--- config.mk ---
export PLATFORM = ihp-sg13g2
export DESIGN_NAME = tcp_tx_retransmit_buffer
export DESIGN_NICKNAME = d
export VERILOG_FILES = /design/src/rtl/tcp_tx_retransmit_buffer.sv
export SDC_FILE = /design/constraint.sdc
export NUM_CORES = 2
export LEC_CHECK = 0
export ABC_AREA = 1
export BUFFER_PORTS_ARGS = -buffer_cell sg13g2_buf_4
export CAP_MARGIN = 10
export CORE_MARGIN = 25
export CORE_UTILIZATION = 55
export DETAILED_ROUTE_END_ITERATION = 6
export PLACE_DENSITY = 0.74
export SYNTH_ARGS = -nofsm -noshare
export SYNTH_HDL_FRONTEND = slang
export SYNTH_SLANG_ARGS = --single-unit
--- constraint.sdc ---
create_clock -name clk -period 10.1 [get_ports clk]
set_clock_uncertainty 0.05 [all_clocks]
set_input_delay 1.01 -clock clk [delete_from_list [all_inputs] [get_ports clk]]
set_output_delay 1.01 -clock clk [all_outputs]
set_load 0.05 [all_outputs]
--- src/rtl/tcp_tx_retransmit_buffer.sv ---
// TCP transmit-side retransmit buffer: stores application bytes by sequence number,
// cuts MSS/window-limited segments, frees space on ACK and goes back to snd_una on RTO.
module tcp_tx_retransmit_buffer #(
   parameter int unsigned DATA_WIDTH = 8,
   parameter int unsigned DEPTH      = 64,
   parameter int unsigned SEQ_BITS   = 32,
   parameter int unsigned MSS        = 16,
   parameter int unsigned RTO_CYCLES = 1024
) (
   input  logic                  clk,
   input  logic                  rst,
   input  logic [DATA_WIDTH-1:0] s_axis_tdata,
   input  logic                  s_axis_tvalid,
   output logic                  s_axis_tready,
   input  logic                  s_axis_tlast,
   output logic [DATA_WIDTH-1:0] m_axis_tdata,
   output logic                  m_axis_tvalid,
   input  logic                  m_axis_tready,
   output logic                  m_axis_tlast,
   input  logic [SEQ_BITS-1:0]   seq_init,
   input  logic                  init_valid,
   input  logic [SEQ_BITS-1:0]   ack_in,
   input  logic                  ack_valid,
   input  logic [31:0]           peer_window,
   output logic [SEQ_BITS-1:0]   seg_seq,
   output logic [SEQ_BITS-1:0]   snd_una,
   output logic [SEQ_BITS-1:0]   snd_nxt,
   output logic [31:0]           free_bytes,
   output logic [15:0]           retx_count
);
   localparam int unsigned IW = (DEPTH > 1) ? $clog2(DEPTH) : 1;
   localparam int unsigned AW = (SEQ_BITS > 32) ? SEQ_BITS : 32;
   localparam int unsigned LW = $clog2(MSS + 1);
   localparam int unsigned TW = $clog2(RTO_CYCLES + 1);

   typedef enum logic {IDLE, SEND} state_t;

   state_t                state_q, state_d;
   logic                  init_q, init_d;
   logic [SEQ_BITS-1:0]   wr_seq_q, wr_seq_d, snd_una_q, snd_una_d, snd_nxt_q, snd_nxt_d;
   logic [SEQ_BITS-1:0]   seg_seq_q, seg_seq_d;
   logic [LW-1:0]         seg_left_q, seg_left_d;
   logic [TW-1:0]         timer_q, timer_d;
   logic [15:0]           retx_q, retx_d;
   logic                  tvalid_q, tvalid_d, tlast_q, tlast_d;
   logic [DATA_WIDTH-1:0] tdata_q, tdata_d;

   logic [DATA_WIDTH:0]   mem_q [DEPTH];
   logic [SEQ_BITS-1:0]   inflight_s, pending_s, used_s, ack_delta;
   logic [AW-1:0]         inflight, pending, wavail, seg_len;
   logic [IW-1:0]         rd_idx;
   logic                  rd_last, wr_en, ack_ok, win_ok, expire;
   logic [DATA_WIDTH-1:0] rd_data;

   assign inflight_s = snd_nxt_q - snd_una_q;
   assign pending_s  = wr_seq_q - snd_nxt_q;
   assign used_s     = wr_seq_q - snd_una_q;
   assign ack_delta  = ack_in - snd_una_q;
   assign inflight   = AW'(inflight_s);
   assign pending    = AW'(pending_s);
   assign wavail     = AW'(peer_window) - inflight;

   assign free_bytes    = 32'(AW'(DEPTH) - AW'(used_s));
   assign s_axis_tready = init_q && (free_bytes != 32'd0);
   assign wr_en         = s_axis_tvalid && s_axis_tready && !init_valid;
   assign ack_ok        = ack_valid && (ack_delta != '0) && (ack_delta <= inflight_s);
   assign win_ok        = inflight < AW'(peer_window);
   assign expire        = (state_q == IDLE) && (inflight_s != '0) && !ack_ok &&
                          (timer_q == TW'(RTO_CYCLES));

   // In IDLE the first byte of a new segment is fetched, in SEND the one after the current.
   assign rd_idx  = (state_q == SEND) ? IW'(snd_nxt_q + SEQ_BITS'(1)) : IW'(snd_nxt_q);
   assign rd_data = mem_q[rd_idx][DATA_WIDTH-1:0];
   assign rd_last = mem_q[rd_idx][DATA_WIDTH];

   always_comb begin
      seg_len = AW'(MSS);
      if (pending < seg_len) seg_len = pending;
      if (wavail < seg_len)  seg_len = wavail;
   end

   always_ff @(posedge clk) begin
      if (wr_en) mem_q[IW'(wr_seq_q)] <= {s_axis_tlast, s_axis_tdata};
   end

   always_comb begin
      state_d    = state_q;
      init_d     = init_q;
      wr_seq_d   = wr_seq_q;
      snd_una_d  = snd_una_q;
      snd_nxt_d  = snd_nxt_q;
      seg_seq_d  = seg_seq_q;
      seg_left_d = seg_left_q;
      timer_d    = timer_q;
      retx_d     = retx_q;
      tvalid_d   = tvalid_q;
      tlast_d    = tlast_q;
      tdata_d    = tdata_q;

      if (wr_en)  wr_seq_d  = wr_seq_q + SEQ_BITS'(1);
      if (ack_ok) snd_una_d = ack_in;

      case (state_q)
         IDLE: begin
            tvalid_d = 1'b0;
            tlast_d  = 1'b0;
            if (expire) begin
               snd_nxt_d = snd_una_q;
               if (retx_q != 16'hFFFF) retx_d = retx_q + 16'd1;
            end else if (init_q && (pending != '0) && win_ok) begin
               state_d    = SEND;
               seg_seq_d  = snd_nxt_q;
               seg_left_d = LW'(seg_len);
               tvalid_d   = 1'b1;
               tdata_d    = rd_data;
               tlast_d    = rd_last || (seg_len == AW'(1));
            end
         end
         SEND: begin
            if (tvalid_q && m_axis_tready) begin
               snd_nxt_d = snd_nxt_q + SEQ_BITS'(1);
               if (tlast_q) begin
                  state_d  = IDLE;
                  tvalid_d = 1'b0;
                  tlast_d  = 1'b0;
               end else begin
                  seg_left_d = seg_left_q - LW'(1);
                  tdata_d    = rd_data;
                  tlast_d    = rd_last || (seg_left_q == LW'(2));
               end
            end
         end
         default: state_d = IDLE;
      endcase

      // Retransmit timer only runs while unacknowledged bytes are outstanding.
      if (ack_ok || (inflight_s == '0) || expire) timer_d = '0;
      else if (timer_q != TW'(RTO_CYCLES))        timer_d = timer_q + TW'(1);

      if (init_valid) begin
         init_d    = 1'b1;
         wr_seq_d  = seq_init;
         snd_una_d = seq_init;
         snd_nxt_d = seq_init;
         timer_d   = '0;
         state_d   = IDLE;
         tvalid_d  = 1'b0;
         tlast_d   = 1'b0;
         retx_d    = retx_q;
      end
   end

   always_ff @(posedge clk or posedge rst) begin
      if (rst) begin
         state_q    <= IDLE;
         init_q     <= 1'b0;
         wr_seq_q   <= '0;
         snd_una_q  <= '0;
         snd_nxt_q  <= '0;
         seg_seq_q  <= '0;
         seg_left_q <= '0;
         timer_q    <= '0;
         retx_q     <= '0;
         tvalid_q   <= 1'b0;
         tlast_q    <= 1'b0;
         tdata_q    <= '0;
      end else begin
         state_q    <= state_d;
         init_q     <= init_d;
         wr_seq_q   <= wr_seq_d;
         snd_una_q  <= snd_una_d;
         snd_nxt_q  <= snd_nxt_d;
         seg_seq_q  <= seg_seq_d;
         seg_left_q <= seg_left_d;
         timer_q    <= timer_d;
         retx_q     <= retx_d;
         tvalid_q   <= tvalid_d;
         tlast_q    <= tlast_d;
         tdata_q    <= tdata_d;
      end
   end

   assign m_axis_tvalid = tvalid_q;
   assign m_axis_tlast  = tlast_q;
   assign m_axis_tdata  = tdata_q;
   assign seg_seq       = seg_seq_q;
   assign snd_una       = snd_una_q;
   assign snd_nxt       = snd_nxt_q;
   assign retx_count    = retx_q;
endmodule

* Word level (Yosys, flattened, before mapping)
Memory sizes are Yosys's and may differ from the RTL's.
Cells that the tools add are included.
** Word-level totals
- Register bits after elaboration :: 172
- Logic and storage cells :: 115
- Memories :: 1
- Bits in writable memories :: 576
- Input bits :: 111
- Output and inout bits :: 155
** Cells by class
- Add/subtract/negate cells :: 11
- Reduce and logical (&&, ||, !) cells :: 30
- Bitwise logic cells :: 3
- Order comparisons :: 4
- Equality and inequality tests :: 12
- Mux-type cells :: 42
** Memory list
- mem_q :: words 64, bits a word 9, rd ports 1, clocked after memory_dff 0, wr ports 1, RTL line 48 : logic [DATA_WIDTH:0] mem_q [DEPTH];
** Operators by type and width (number)
- $mux W32 :: 9
- $sub A32 B32 Y32 :: 5
- $reduce_bool A32 Y1 :: 4
- $add A32 B1 Y32 const B :: 2
- $lt A32 B32 Y1 :: 2
- $pmux W32 S2 :: 1
- $mux W11 :: 3
- $eq A32 B1 Y1 const B :: 1
- $le A32 B32 Y1 :: 1
- $logic_not A32 Y1 :: 1
- $lt A32 B5 Y1 const B :: 1
- $mux W8 :: 4
- $sub A7 B32 Y32 const A :: 1
- $mux W5 :: 4
- $add A16 B1 Y16 const B :: 1
- $ne A16 B16 Y1 const B :: 1
- $pmux W8 S2 :: 1
- $mux W1 :: 15
- $add A11 B1 Y11 const B :: 1
- $eq A11 B11 Y1 const B :: 1
- $logic_and A1 B1 Y1 :: 11
- $ne A11 B11 Y1 const B :: 1
- $pmux W5 S2 :: 1
- $reduce_and A4 Y1 :: 2
- other kinds (15) :: 28

* Longest topological paths before layout
- Depth in word-level cells :: 11
- Mapped depth :: 63
- Mapped depth without buffers :: 62

* Worst setup path after synthesis
Ideal clock, no wire load.
- Kind :: flip-flop to output port
- Start :: register snd_una_q[2] (netlist: snd_una[2])
- End :: output port s_axis_tready
- Data arrival time :: 3.557 ns
- Stages on the path, launching flop included :: 36
- Path buffers :: 1
- Required time :: 9.040 ns
- Slack :: 5.483 ns
- Cells stage by stage :: dfrbpq_1 buf_16 xnor2_1 xnor2_1 nand2_1 nor2_1 nor2_1 nand3b_1 nand2_1 nand2_1 a21oi_1 nand3_1 nand2_2 nand3_1 nand2_1 nand3_1 nand2_2 nand3_1 o21ai_1 nand3_1 nand2_1 nand3_1 nand2_2 nand3_1 nand2_2 nand3_1 nand2_1 nand2b_1 o21ai_1 nand2b_1 o21ai_1 nand2b_2 o21ai_1 xnor2_1 nor2b_1 a21oi_2
** Between the ends
- Cells in the longest elaborated chain, start to end :: 4
** RTL lines
- start: declaration :: RTL line 40 : logic [SEQ_BITS-1:0] wr_seq_q, wr_seq_d, snd_una_q, snd_una_d, snd_nxt_q, snd_nxt_d;
- start signal: assignment :: RTL line 171 : snd_una_q <= snd_una_d;
- $sub A32 B32 Y32 :: RTL line 57 : assign used_s = wr_seq_q - snd_una_q;
- $sub A7 B32 Y32 :: RTL line 63 : assign free_bytes = 32'(AW'(DEPTH) - AW'(used_s));
- via free_bytes[30] :: RTL line 28 : output logic [31:0] free_bytes,
- $reduce_bool A32 Y1 :: RTL line 64 : assign s_axis_tready = init_q && (free_bytes != 32'd0);
- $logic_and A1 B1 Y1 :: RTL line 64
- end: declaration :: RTL line 14 : output logic s_axis_tready,
The timed path passes the listed nets, and every way through them passes these cells.

* Final worst setup path
- Start :: register wr_seq_q[2]
- End :: memory mem_q[51][5] (netlist name)
** Between the ends
- Cells in the longest elaborated chain, start to end :: 8
** RTL lines
- start: declaration :: RTL line 40
- start signal: assignment :: RTL line 170 : wr_seq_q <= wr_seq_d;
- $sub A32 B32 Y32 :: RTL line 57
- $sub A7 B32 Y32 :: RTL line 63
- $reduce_bool A32 Y1 :: RTL line 64
- $logic_and A1 B1 Y1 :: RTL line 64
- $logic_and A1 B1 Y1 (2 in series) :: RTL line 65 : assign wr_en = s_axis_tvalid && s_axis_tready && !init_valid;
- $mux W1 :: RTL line 83 : if (wr_en) mem_q[IW'(wr_seq_q)] <= {s_axis_tlast, s_axis_tdata};
- $mux W1 (implied by the code) :: RTL line 83
- end: declaration :: RTL line 48
Parallel ways exist; a longest one is shown, timed or not.

==> impl_metrics.toml <==
[layout]
fillCellCount = 8562
regArea_um2 = 36600
diodes = 0
multiInputGateArea_um2 = 38400
stdcell_area_um2 = 94800
final_cell_mix = "nand2_1, o21ai_1, dfrbpq_1"
final_common_cell = "nand2_1"
area_growth_syn_to_layout_pct = 7.81
layout-drive-gt1-share = 0.0921
fin_nets = 7061

[clock_tree]
clock_latency_ns = 0.35
htree_levels = 4
numCtsBuffers = 111
postCtsSetupBuffers = 0
cts_buffer_depth = 3
cts.root.buffer_cell = "buf_16"
cts_tree = "built"
holdBufCountCts = 0
clock-sinks = 748
post_cts_resize_count = 0
clkTransAtPathRegs_ns = 0.03

[setup_path]
endpoint_kind = "register"
r2r-start = "wr_seq_q[2]$_DFFE_PP0P_"
worstSetupStartpointType = "register"
crit_required_ns = 10.26
cp_common_cell = "nand3_1"
arrival_ns = 6.23
crit_start = "wr_seq_q[2]$_DFFE_PP0P_"
crit_path_max_incr_delay_ns = 0.87
path_max_fanout = 8
worst_path_max_delay_cell = "nor3_1"
crit_type = "register to register"

[placement]
dp_slack_ns = 4.11
gp_congestion = 0.548
placed_area_um2 = 89700
portBuffers = 265
place_hpwl_um = 155000

[routing]
num_vias = 42600
first_pass_iters = 5
dr_wl_metal4_um = 13200
wl_um = 196000
ant_nets = 0
wl_per_cell_um = 28.2
drc = 0
route.metal3.wl_um = 84900
first_iter_violations = 3172
routed_via_density = 6.13
wl_metal2_um = 97700

[yosys]
ys_types = 44
yosys.area.top_type = "dfrbpq_1"
synth_cells = 6003
ys_warn_count = 1
synth_area_leaders = "dfrbpq_1, o21ai_1, nand2_1, buf_8, a21oi_1"
synth-seq-cells = 748
synth_area_um2 = 88000
avgSynthCellArea_um2 = 14.7
synth_top_area_frac = 0.417
ys_seq_area_frac = 0.417

[timing]
setup_viol = 0
setup_tns_ns = 0
maxSlewViolCount = 0
rsz0062_at_grt = "false"
worst_slew_pin_slew_ns = 1.71
drv_fanout = 1
slew_headroom = 0.317
period_share = 0.601
timing.final.ws_setup_ns = 4.03
worst_hold_slack_ns = 0.235
finalCriticalPeriod_ns = 6.07
fmax_ghz = 0.165
final_hold_viol_count = 0

[global_routing]
grt_pass1_vias = 41000
antenna_found_initial = 1
grt_pass1_wl_um = 293000
grt_usage = 0.122
grt_max_degree = 17
overflow = 0

[hold_path]
hold_path.class = "register to register"
hp-start = "mem_q[36][6]$_DFFE_PP_"

[status]
violations = "fanout limit"
status = "complete, but fails checks"

[die]
chipWidth_um = 450
start_util = 0.555
coreArea_um2 = 159000
die_area_um2 = 202000
die_h_um = 450
num_tap_cells = 0
ioPinCount = 266
fp-row-count = 105

[flow_run]
drv_cap = 0

[power]
p_leak_uw = 4.48
ir_worst_vdd_mv = 6.60
p_per_area_nw_per_um2 = 160
-- layer usage --
metal / track usage / part of all wire / vias up
Metal3: 0.191 / 0.43 / 1561
Metal5: 0 / 0.0013 / -
Metal4: 0.00933 / 0.067 / 37
Metal2: 0.298 / 0.50 / 19600
Metal1: - / - / 21400
-- stage by stage --
| step | instances | util | total power [uW] |
|---|---|---|---|
| global route | 6951 | 0.598 | 16100 |
| finish | 6951 | 0.598 | 15200 |
| floorplan | 6578 | - | 10700 |
| global placement | 6837 | 0.566 | 12500 |
| detailed placement | 6837 | 0.566 | 12600 |
| CTS | 6951 | 0.598 | 15100 |
-- power breakdown --
part	switching (uW)	internal [uW]
sequential	363	4810
clock	887	1620
combinational	5050	2480
total	6300	8910
-- sequential cells by signal, summed over array words and instances, names as in the netlist --
name	count
snd_nxt	32
m_axis_tdata	8
retx_count	16
m_axis_tlast	1
timer_q	11
seg_left_q	5
mem_q	576
seg_seq	32
wr_seq_q	32
snd_una	32
m_axis_tvalid	1
init_q	1
state_q	1
-- area by class of cell --
| cell class | count | area share |
|---|---|---|
| Multi-Input combinational cell | 4261 | 0.405 |
| Timing Repair Buffer | 757 | 0.0782 |
| Tie cell | 576 | 0.0441 |
| Inverter | 495 | 0.0319 |
| Sequential cell | 748 | 0.386 |
| Clock buffer | 113 | 0.0540 |
| Clock inverter | 1 | 0.000115 |
-- critical path, delay by kind of cell, from the launching register on --
kind | cells | cell delay (ns)
and+or+nand+nor | 28 | 3.88
xor gates and xnor gates | 3 | 0.45
DFF | 1 | 0.30
buffers and inverters | 2 | 0.35
AOI/OAI and AO/OA | 7 | 0.90
-- cell families (layout without fill, tap and decap cells) --
family,after synthesis,in the layout,synth area share
and+or+nand+nor,2439,2439,0.225
AOI/OAI and AO/OA,1526,1526,0.162
buffers and inverters,993,1366,0.146
DFF,748,748,0.417
xor gates and xnor gates,261,261,0.0431
muxes,35,35,0.00726
other,1,576,0.0000825
-- cell usage after synthesis, drive strengths merged --
cell and instances:
and3 4, o21ai 962, or4 5, or2 2
xnor2 188, nand3b 8, nor2 399, nor2b 39
or3 1, mux2 35, a21o 9, xor2 73
nor3 54, dfrbpq 748, nand4 16, nand3 307
nand2b 234, a22oi 108, and2 38, tiehi 1
inv 495, buf 471, nor4 17, a221oi 22
dlygate4sd2 27, and4 1, nand2 1314, a21oi 425
-- worst paths after layout --
path	end	slack, ns	cells after the start
max in group asynchronous	seg_seq[11]$_DFFE_PP0P_	7.41	8
min in group asynchronous	retx_count[7]$_DFFE_PP0P_	0.99	2
max reg2reg	mem_q[51][5]$_DFFE_PP_	4.03	40
min	mem_q[36][6]$_DFFE_PP_	0.23	2
min reg2reg	mem_q[36][6]$_DFFE_PP_	0.23	2
max	mem_q[51][5]$_DFFE_PP_	4.03	40
Note: power is estimated with default switching activity, not from simulation.
